### src/rtl/front_panel_loader.sv
// Front-panel loader: debounced buttons, switch deposit into program memory, CPU start/halt sequencing.
// Optional single-step state enabled by defining FRONT_PANEL_STEP_EN.
module front_panel_loader #(
   parameter int ADDR_W    = 4,
   parameter int DATA_W    = 8,
   parameter int DEB_CYC   = 16,
   parameter int START_CYC = 2
) (
   input  logic              clk,
   input  logic              reset,
   input  logic [DATA_W-1:0] switches,
   input  logic              btn_addr,
   input  logic              btn_dep,
   input  logic              btn_run,
   input  logic              btn_halt,
   input  logic              btn_step,
   input  logic              start_FETCH,
   output logic [ADDR_W-1:0] panel_addr,
   output logic [DATA_W-1:0] panel_data,
   output logic              panel_bus,
   output logic              CS,
   output logic              WE,
   output logic              Ac,
   output logic              turn_ON,
   output logic              start_computer,
   output logic              status,
   output logic              busy,
   output logic [3:0]        dbg_state_o
);

   localparam int NB = 5;
   localparam int DW = $clog2(DEB_CYC) + 1;
   localparam int TW = 16;

   localparam logic [3:0] IDLE  = 4'd0;
   localparam logic [3:0] SETUP = 4'd1;
   localparam logic [3:0] WRITE = 4'd2;
   localparam logic [3:0] HOLD  = 4'd3;
   localparam logic [3:0] DONE  = 4'd4;
   localparam logic [3:0] CLR   = 4'd5;
   localparam logic [3:0] START = 4'd6;
   localparam logic [3:0] RUN   = 4'd7;
   localparam logic [3:0] STEP  = 4'd8;

   logic          step_raw;
   logic [NB-1:0] raw;
   logic [NB-1:0] s1_q, s2_q, lvl_q, evt_q;
   logic [DW-1:0] cnt_q [NB];

`ifdef FRONT_PANEL_STEP_EN
   assign step_raw = btn_step;
`else
   logic unused_step_ok;
   assign step_raw       = 1'b0;
   assign unused_step_ok = &{1'b0, btn_step, start_FETCH};
`endif

   // bit order: 0 addr, 1 dep, 2 run, 3 halt, 4 step
   assign raw = {step_raw, btn_halt, btn_run, btn_dep, btn_addr};

   always_ff @(posedge clk or negedge reset) begin
      if (!reset) begin
         s1_q  <= '0;
         s2_q  <= '0;
         lvl_q <= '0;
         evt_q <= '0;
         for (int i = 0; i < NB; i++) cnt_q[i] <= '0;
      end else begin
         s1_q <= raw;
         s2_q <= s1_q;
         for (int i = 0; i < NB; i++) begin
            evt_q[i] <= 1'b0;
            if (s2_q[i] == lvl_q[i]) begin
               cnt_q[i] <= '0;
            end else if (cnt_q[i] == DW'(DEB_CYC - 1)) begin
               // DEB_CYC-th consecutive differing sample: accept the new level
               cnt_q[i] <= '0;
               lvl_q[i] <= s2_q[i];
               evt_q[i] <= s2_q[i];
            end else begin
               cnt_q[i] <= cnt_q[i] + 1'b1;
            end
         end
      end
   end

   logic ev_halt, ev_step, ev_run, ev_addr, ev_dep;
   assign ev_halt = evt_q[3];
   assign ev_step = evt_q[4] & ~evt_q[3];
   assign ev_run  = evt_q[2] & ~|evt_q[4:3];
   assign ev_addr = evt_q[0] & ~|evt_q[4:2];
   assign ev_dep  = evt_q[1] & ~|{evt_q[4:2], evt_q[0]};

   logic [3:0]        state_q, state_d;
   logic [ADDR_W-1:0] addr_q, addr_d;
   logic [DATA_W-1:0] data_q, data_d;
   logic [TW-1:0]     tmr_q, tmr_d;
   logic              ton_q, ton_d;

   always_comb begin
      state_d = state_q;
      addr_d  = addr_q;
      data_d  = data_q;
      tmr_d   = '0;
      case (state_q)
         IDLE: begin
            if (ev_step) begin
`ifdef FRONT_PANEL_STEP_EN
               state_d = STEP;
`endif
            end else if (ev_run) begin
               state_d = CLR;
            end else if (ev_addr) begin
               addr_d = switches[ADDR_W-1:0];
            end else if (ev_dep) begin
               data_d  = switches;
               state_d = SETUP;
            end
         end
         SETUP: state_d = WRITE;
         WRITE: begin
            if (tmr_q == TW'(1)) state_d = HOLD;
            else tmr_d = tmr_q + 1'b1;
         end
         HOLD: state_d = DONE;
         DONE: begin
            addr_d  = addr_q + 1'b1;
            state_d = IDLE;
         end
         CLR: state_d = START;
         START: begin
            if (tmr_q == TW'(START_CYC - 1)) state_d = RUN;
            else tmr_d = tmr_q + 1'b1;
         end
         RUN: if (ev_halt) state_d = IDLE;
`ifdef FRONT_PANEL_STEP_EN
         STEP: if (ev_halt || start_FETCH) state_d = IDLE;
`endif
         default: state_d = IDLE;
      endcase
      ton_d = (state_d == CLR);
   end

   always_ff @(posedge clk or negedge reset) begin
      if (!reset) begin
         state_q <= IDLE;
         addr_q  <= '0;
         data_q  <= '0;
         tmr_q   <= '0;
         ton_q   <= 1'b1;
      end else begin
         state_q <= state_d;
         addr_q  <= addr_d;
         data_q  <= data_d;
         tmr_q   <= tmr_d;
         ton_q   <= ton_d;
      end
   end

   logic drive;
   assign drive          = (state_q == SETUP) || (state_q == WRITE) || (state_q == HOLD);
   assign panel_addr     = addr_q;
   assign panel_data     = data_q;
   assign panel_bus      = drive;
   assign CS             = ~drive;
   assign WE             = ~(state_q == WRITE);
   assign Ac             = drive;
   assign turn_ON        = ton_q;
   assign start_computer = (state_q == START);
   // halt during a step drops the fetch gate in the same cycle
   assign status         = (state_q == RUN) || ((state_q == STEP) && !ev_halt);
   assign busy           = drive || (state_q == DONE) || (state_q == CLR) || (state_q == START);
   assign dbg_state_o    = state_q;

endmodule

### config.mk
export PLATFORM = asap7
export DESIGN_NAME = front_panel_loader
export DESIGN_NICKNAME = d
export VERILOG_FILES = /design/src/rtl/front_panel_loader.sv
export SDC_FILE = /design/constraint.sdc
export NUM_CORES = 1
export LEC_CHECK = 0
export BUFFER_PORTS_ARGS = -buffer_cell BUFx2_ASAP7_75t_R
export CORE_UTILIZATION = 53
export CORNER = TC
export DETAILED_ROUTE_END_ITERATION = 10
export PLACE_DENSITY = 0.8
export SLEW_MARGIN = 15
export SYNTH_ARGS = -nofsm -noshare
export SYNTH_HDL_FRONTEND = slang
export SYNTH_SLANG_ARGS = --single-unit
export TNS_END_PERCENT = 20
### constraint.sdc
# times in ps, capacitances in fF
create_clock -name clk -period 246 [get_ports clk]
set_input_delay 12.3 -clock clk [delete_from_list [all_inputs] [get_ports clk]]
set_output_delay 12.3 -clock clk [all_outputs]
set_load 1 [all_outputs]
==> results.ini, run 1 <==
[run_status]
status=finished with violations
violations=negative setup slack

[timing]
setup_tns_ps=-20.28
relSlewSlack_pct=69.33
final-hold-violation-count=0
finalCritPeriodShare_pct=103.7
worst_slack_ps=-9.097
rsz0062_at_grt=yes
tightest_slew_ps=98.16
setup-violations-final=6
whs_ps=7.850
slew_viol_final=0
clock_skew_ps=7.094
max_freq_mhz=3920
fin_crit_ps=255.1

[power]
ir_worst_vdd_v=0.002465
p_per_area_nw_per_um2=7651
total_power_w=0.0004590
leakage_nw=46.60

[logic_synthesis]
ys_top_cells_by_count=DFFASRHQNx1 (68), INVx1 (36), AND3x1 (27)
yosysWarnings=1
synth_seq_cells=68
avgSynthCellArea_sq_um=0.1578
syn-cell-area_sq_um=45.91
synth_largest_area_cell=DFFASRHQNx1
synth_cell_types=29
synth_top_flop_cell=DFFASRHQNx1
synth_top_area_share_pct=56.14
synth_area_leaders=DFFASRHQNx1 (56%), AND3x1 (5.1%), XOR2x2 (4.2%)
synth_cells=291
async_flop_share_pct=100.0
yosysMostFrequentCell=DFFASRHQNx1
synth_seq_area_share_pct=56.14

[detailed_routing]
first_pass_iters=4
drt_iter0_drc=71
wl_per_cell_um=1.420
finalWirelength_um=761
viasPerCell=5.948
antenna_left=0
drc=0
via_count=3188

[placement]
dp_hpwl_um=531.4
dp_slack_ps=-22.51
routabilityCongestion=0.5590
port_buffers=36
placed_area_sq_um=54.37

[hold_path]
min_path_cells=6
hold_path.startpoint=switches[7]
min_path_type=input port to flip-flop

[grt]
grt-ovfl-total=0
grt_pass1_wl_mm=1.310
grt_max_degree=33
grt_pass1_vias=3076
track_usage_pct=7.898

[floorplanning]
die_y_um=11.31
die_area_sq_um=127.8
core_sq_um=84.77
io_pins=40
start_util_pct=54.16
rows=34
die_width_um=11.31

[cells_and_area]
drive_above_1_share_pct=37.39
nets=479
antenna_cells=0
design_area_sq_um=60.00
syn2layout_area_growth_pct=30.68
fill_cells=405

[cts]
ctsLongestPathBuffers=2
root_buffer=BUFx2
cts_tree=done
clkLatencyLatePin_ps=65
cts_sinks=68
h-tree-depth=3
numCtsBuffers=9
clk_pin_slew_ps=36

[worst_setup_path]
ff2ff_setup_slack_ps=-9
crit_fanout=6
crit_start=tmr_q[3]
arrival_ps=301
crit_path_cell_trace=OR5x1 -> OR4x2 -> OR3x1 -> AOI21x1
max_stage_delay_ps=66
critPathTopFamily=simple AND/OR/NAND/NOR gates
reg2reg_from=tmr_q[3]
crit_path_end=tmr_q[14]
cp-start-kind=flip-flop
end_kind=flip-flop
r2r-end=tmr_q[14]
r2r_cells=4
crit_slowest_cell=DFFASRHQNx1
critical_path_class=flip-flop to flip-flop
critPathRequiredTime_ps=292
cp_num_buf_inv=0
crit_cells=4

[run]
cap_violations=0

logic make-up (layout without fill, tap and decap cells):
family                 count (synthesis)  after routing  share of synthesized area (%)
AO/OA/AOI/OAI                         44             44                          10.61
other                                  2             69                         0.1905
flip-flops                            68             68                          56.14
buffers and inverters                 47            157                          5.367
XOR/XNOR                              13             13                          4.541
AND/OR/NAND/NOR                      117            117                          23.15
what timing repair did:
| item | in CTS | in global routing |
|---|---|---|
| endpoints found under the setup margin | 16 | 14 |
| resized for setup | 9 | 6 |
| setup buffers | 5 | 2 |
| pin swaps | 5 | 4 |
| endpoints found under the hold margin | 38 | 1 |
| hold buffers | 42 | 1 |
area by class of cell:
cell class / instances / area, sq um / area share (%)
flip-flops and latches: 68 / 25.78 / 42.96
multi-input cells: 174 / 17.86 / 29.77
repair buffers: 105 / 8.325 / 13.88
tie cells: 69 / 3.018 / 5.030
well taps: 68 / 1.983 / 3.305
inverters: 36 / 1.618 / 2.697
clock buffers: 10 / 0.8311 / 1.385
clock inverters: 6 / 0.5832 / 0.9721
placed cells by master, fill, tap and decap left out:
cell	netlist	layout
BUFx8	0	1
XOR2x2	12	12
AND2x2	17	16
NAND2x1	11	9
OR2x6	0	1
AND3x2	1	1
AO21x1	11	11
OR3x1	16	16
AND2x4	0	1
NAND2x2	0	2
AOI21x1	2	2
OR5x1	2	2
NOR2x1	18	18
OAI22x1	1	1
INVx2	0	3
OA21x2	8	8
AND4x1	12	12
AO221x1	3	3
DFFASRHQNx1	68	68
AND5x1	1	1
INVx3	0	2
BUFx2	9	84
XNOR2x2	1	1
AO22x1	4	4
TIELOx1	1	1
INVx5	0	2
INVx1	36	33
BUFx6f	1	4
OR2x2	8	7
TIEHIx1	1	68
NOR3x1	1	1
OR4x1	3	2
BUFx3	1	26
INVx6	0	2
OA211x2	1	1
AND3x1	27	27
OR4x2	0	1
OAI21x1	14	14
worst min-delay path, stage by stage:
cell and delay, ps:
BUFx2 15, BUFx2 17, BUFx2 17, INVx1 8
NAND2x1 8, OA21x2 16
sequential cells by signal (all words and copies together), names as in the netlist:
signal and cells:
panel_addr 4, evt_q 4, dbg_state_o 3, lvl_q 4, turn_ON 1, tmr_q 16
panel_data 8, s2_q 4, cnt_q 20, s1_q 4
power by group:
| part | internal (W) | leakage, nW | total, W | switching (W) |
|---|---|---|---|---|
| sequential | 0.000204 | 10.1 | 0.000212 | 0.00000804 |
| clock | 0.0000645 | 1.57 | 0.000192 | 0.000128 |
| combinational | 0.0000279 | 34.9 | 0.0000553 | 0.0000274 |
how the worst min path moves through the flow:
stage               slack [ps]       endpoint
detailed placement          18        s1_q[2]
finish                       8  panel_data[7]
global route                 2  panel_data[7]
floorplan                  -14        turn_ON
global placement            18        s1_q[0]
CTS                          2  panel_addr[0]
stage by stage:
stage	cells	utilization, %
after detailed placement	471	64.14
after global placement	471	64.14
after global routing	536	70.78
after floorplan	358	-
final	536	70.78
after CTS	533	70.33
layer usage:
metal | GRT usage (%) | wire length (um) | share of wire, % | up-vias
M6 | 0 | 0 | 0 | 0
M1 | - | - | - | 1242
M4 | 2.184 | 73 | 9.6 | 32
M5 | 2.998 | 25 | 3.3 | 0
M3 | 16.36 | 386 | 51 | 168
M7 | 0 | 0 | 0 | -
M2 | 17.33 | 275 | 36 | 1746
Note: power is estimated with default switching activity, not from simulation.
==> inputs of run 2 (changes only) <==
Settings changed: RECOVER_POWER from default to 100.
==> results.ini, run 2 (same netlist as run 1, synthesis figures left out) <==
[grt]
grt-busiest-layer=M2
gr-usage-m3_pct=16.36
grtUsagem4_pct=2.184
grt_max_degree=33
track_usage_pct=7.898
grt-ovfl-total=0
grt_pass1_wl_mm=1.310
use_m2_pct=17.33
grt_pass1_vias=3076

[detailed_routing]
antenna_left=0
viasPerCell=5.955
drt_iter0_drc=72
wl_per_cell_um=1.420
finalWirelength_um=761
first_pass_iters=4
via_count=3192
drc=0
route.m4.wl_um=73
wl_m3_um=386
wl_m2_um=275

[cells_and_area]
largest_register_ffs=20
stdcell_count=536
layout_common_cells=BUFx2 (86), DFFASRHQNx1 (68), TIEHIx1 (68), INVx1 (33), AND3x1 (27)
drive_above_1_share_pct=37.39
largest_register=cnt_q
nets=479
final_common_cell=BUFx2
fill_cells=406
antenna_cells=0
syn2layout_area_growth_pct=30.49

[timing]
slew_viol_final=0
finalCritPeriodShare_pct=103.7
whs_ps=7.846
max_freq_mhz=3920
tightest_slew_ps=132.4
rsz0062_at_grt=yes
relSlewSlack_pct=58.62
fin_crit_ps=255.1
setup-violations-final=6
final-hold-violation-count=0
worst_slack_ps=-9.097
clock_skew_ps=7.095

[worst_setup_path]
arrival_ps=301
end_kind=flip-flop
max_stage_delay_ps=66
critPathTopFamily=simple AND/OR/NAND/NOR gates
critPathRequiredTime_ps=292
cp-start-kind=flip-flop
crit_fanout=6
critical_path_class=flip-flop to flip-flop
crit_path_cell_trace=OR5x1 -> OR4x2 -> OR3x1 -> AOI21x1
crit_slowest_cell=DFFASRHQNx1
cp_num_buf_inv=0

[floorplanning]
io_pins=40
core_sq_um=84.77
die_width_um=11.31
die_area_sq_um=127.8
die_y_um=11.31
start_util_pct=54.16
rows=34

[cts]
cts_sinks=68
root_buffer=BUFx2
clk_pin_slew_ps=36
ctsLongestPathBuffers=2
cts_tree=done
clkLatencyLatePin_ps=65
numCtsBuffers=9
h-tree-depth=3

[power]
switchingPower_w=0.0001629
switching_share_pct=35.53
pwr-share-comb_pct=12.0
intPower_w=0.0002955
leakage_nw=46.43
ir_worst_vdd_v=0.002465
pwr-share-clk_pct=41.9
power_frac_seq_pct=46.2
p_per_area_nw_per_um2=7652

[placement]
routabilityCongestion=0.5590
dp_hpwl_um=531.4
dp.cells=471
port_buffers=36

[hold_path]
min_path_type=input port to flip-flop

[run]
cap_violations=0

[run_status]
status=finished with violations
violations=negative setup slack

## run 2: worst reg2reg max path, stage by stage, from the launching register on
cell,delay [ps]
DFFASRHQNx1,66
OR5x1,59
OR4x2,60
OR3x1,39
AOI21x1,14
## run 2: area by class of cell
| class | count | area [sq um] | share of cell area [%] |
|---|---|---|---|
| Clock buffer | 10 | 0.8311 | 1.387 |
| Clock inverter | 6 | 0.5832 | 0.9735 |
| Inverter | 36 | 1.618 | 2.701 |
| Multi-Input combinational cell | 174 | 17.86 | 29.81 |
| Sequential cell | 68 | 25.78 | 43.03 |
| Tap cell | 68 | 1.983 | 3.310 |
| Tie cell | 69 | 3.018 | 5.038 |
| Timing Repair Buffer | 105 | 8.238 | 13.75 |
## run 2: repair_timing
| item | in CTS | in global routing |
|---|---|---|
| hold buffers | 42 | 1 |
| endpoints found under the hold margin | 38 | 1 |
| endpoints found under the setup margin | 16 | 14 |
| cloned | 0 | 0 |
| setup buffers | 5 | 2 |
| pin swaps | 5 | 4 |
| resized for setup | 9 | 6 |
## run 2: final timing paths
| kind | from | endpoint | slack [ps] | cells after the start |
|---|---|---|---|---|
| setup / recovery | tmr_q[3] | tmr_q[14] | -9 | 4 |
| hold / removal | switches[7] | panel_data[7] | 8 | 6 |
| setup reg to reg | tmr_q[3] | tmr_q[14] | -9 | 4 |
| hold reg to reg | s1_q[3] | s2_q[3] | 40 | 1 |
| max in group asynchronous | reset | turn_ON | 162 | 5 |
| min in group asynchronous | reset | evt_q[0] | 14 | 5 |
## run 2: routing by layer
layer	up-vias	part of all wire [%]
M4	32	9.6
M2	1754	36
M1	1242	-
M6	0	0
M3	164	51
M7	-	0
M5	0	3.3
## run 2: per-stage QoR
stage | total power [W] | setup TNS, ps | worst slack (ps) | instance area (sq um) | utilization, %
2_1_floorplan | 0.0002473 | -189.2 | -30.35 | 48.84 | -
3_3_place_gp | 0.0002612 | -57.73 | -17.67 | 54.37 | 64.14
3_5_place_dp | 0.0002621 | -84.37 | -22.51 | 54.37 | 64.14
4_1_cts | 0.0004622 | -23.80 | -9.444 | 59.62 | 70.33
5_1_grt | 0.0004752 | -65.07 | -13.15 | 59.91 | 70.67
6_report | 0.0004584 | -20.28 | -9.097 | 59.91 | 70.67
## run 2: power groups by stage
stage / Sequential, W / Clock (W) / Combinational [W]
CTS: 0.000211 / 0.000196 / 0.0000545
finish: 0.000212 / 0.000192 / 0.0000548
global route: 0.000212 / 0.000205 / 0.0000586
global placement: 0.000218 / 0 / 0.0000428
floorplan: 0.000218 / 0 / 0.0000294
detailed placement: 0.000219 / 0 / 0.0000432
==> inputs of run 3 (changes only) <==
Settings changed: SKIP_LAST_GASP from default to 1.
==> results.ini, run 3 (same netlist as run 1, synthesis figures left out) <==
[power]
pwr-share-clk_pct=41.9
power_frac_seq_pct=46.1
pwr-share-comb_pct=12.0
leakage_nw=45.87
ir_worst_vdd_v=0.002465
intPower_w=0.0002955
switchingPower_w=0.0001631
p_per_area_nw_per_um2=7673
switching_share_pct=35.56

[run]
cap_violations=0

[placement]
port_buffers=36
routabilityCongestion=0.5590
dp_hpwl_um=531.4

[timing]
finalCritPeriodShare_pct=103.4
whs_ps=7.206
max_freq_mhz=3929
setup-violations-final=4
worst_slack_ps=-8.487
fin_crit_ps=254.5
relSlewSlack_pct=58.57
tightest_slew_ps=132.6
final-hold-violation-count=0
slew_viol_final=0
clock_skew_ps=7.096
rsz0062_at_grt=yes

[cts]
clk_pin_slew_ps=37
ctsLongestPathBuffers=2
root_buffer=BUFx2
cts_sinks=68
cts_tree=done
h-tree-depth=3
numCtsBuffers=9
clkLatencyLatePin_ps=65

[detailed_routing]
via_count=3220
finalWirelength_um=768
drc=0
first_pass_iters=4
antenna_left=0
drt_iter0_drc=92
wl_per_cell_um=1.433
viasPerCell=6.007

[worst_setup_path]
crit_slowest_cell=DFFASRHQNx1
arrival_ps=301
crit_fanout=6
cp_num_buf_inv=0
max_stage_delay_ps=66
r2r_cells=4
r2r-end=tmr_q[14]
critPathRequiredTime_ps=292
cp-start-kind=flip-flop
critPathTopFamily=simple AND/OR/NAND/NOR gates
critical_path_class=flip-flop to flip-flop
ff2ff_setup_slack_ps=-8
crit_path_cell_trace=OR5x1 -> OR4x2 -> OR3x1 -> AOI21x1
end_kind=flip-flop
reg2reg_from=tmr_q[3]

[floorplanning]
io_pins=40
die_width_um=11.31
die_area_sq_um=127.8
core_sq_um=84.77
start_util_pct=54.16
rows=34
die_y_um=11.31

[hold_path]
min_path_cells=6
min_path_type=input port to flip-flop
whs_endpoint=panel_data[7]
hold_path.startpoint=switches[7]

[cells_and_area]
antenna_cells=0
drive_above_1_share_pct=36.97
final_common_cell=BUFx2
syn2layout_area_growth_pct=30.20
largest_register_ffs=20
nets=479
layout_common_cells=BUFx2 (93), DFFASRHQNx1 (68), TIEHIx1 (68), INVx1 (35), AND3x1 (27)
utilization_pct=70.52
largest_register=cnt_q

[grt]
track_usage_pct=7.909
grt_max_degree=33
grt_pass1_wl_mm=1.312
grt-ovfl-total=0
grt_pass1_vias=3073

[run_status]
status=finished with violations
violations=negative setup slack

## run 3: cell count changes in the layout (fill, tap and decap cells not counted)
cell and delta:
BUFx3 -7, BUFx2 +7, INVx2 -2, INVx1 +2
## run 3: worst register-to-register path, stage by stage, from the launching register on
cell,delay [ps]
DFFASRHQNx1,66
OR5x1,58
OR4x2,60
OR3x1,39
AOI21x1,14
## run 3: layer usage
layer / track usage (%) / wire length (um) / part of all wire, % / vias to the layer above
M1: - / - / - / 1242
M3: 16.34 / 393 / 51 / 174
M6: 0 / 0 / 0 / 0
M7: 0 / 0 / 0 / -
M5: 2.998 / 25 / 3.3 / 0
M4: 2.184 / 71 / 9.2 / 32
M2: 17.42 / 277 / 36 / 1772
## run 3: how the worst max path moves through the flow
stage,endpoint,startpoint,depth (start not counted)
detailed placement,tmr_q[14],tmr_q[2],4
finish,tmr_q[14],tmr_q[3],4
global route,busy,dbg_state_o[1],4
floorplan,tmr_q[14],tmr_q[1],5
CTS,tmr_q[14],tmr_q[3],4
global placement,tmr_q[14],tmr_q[2],4
## run 3: final cells by class
cell class,instances,area [sq um]
sequential,68,25.78
fill,412,24.99
multi-input combinational,174,17.86
timing repair buffer,105,8.136
tie,69,3.018
tap,68,1.983
inverter,36,1.589
clock buffer,10,0.8311
clock inverter,6,0.5832
## run 3: power groups by stage
stage          sequential, W  clock [W]  combinational [W]
3_5_place_dp        0.000219          0          0.0000432
5_1_grt             0.000212   0.000205          0.0000588
2_1_floorplan       0.000218          0          0.0000294
4_1_cts             0.000211   0.000196          0.0000545
3_3_place_gp        0.000218          0          0.0000428
6_report            0.000212   0.000192          0.0000550
## run 3: stage by stage
| stage | setup TNS, ps | cells | power (W) | instance area, sq um | setup WS (ps) |
|---|---|---|---|---|---|
| 4_1_cts | -28.84 | 533 | 0.0004622 | 59.46 | -9.444 |
| 5_1_grt | -78.25 | 536 | 0.0004754 | 59.78 | -14.60 |
| 2_1_floorplan | -189.2 | 358 | 0.0002473 | 48.84 | -30.35 |
| 3_5_place_dp | -84.37 | 471 | 0.0002621 | 54.37 | -22.51 |
| 3_3_place_gp | -57.73 | 471 | 0.0002612 | 54.37 | -17.67 |
| 6_report | -17.23 | 536 | 0.0004587 | 59.78 | -8.487 |
## run 3: what timing repair did
action	CTS	global route
setup buffers	5	2
setup endpoints to repair	16	14
gates resized for setup	6	3
hold endpoints to repair	38	1
pin swaps	3	2
hold buffers	42	1
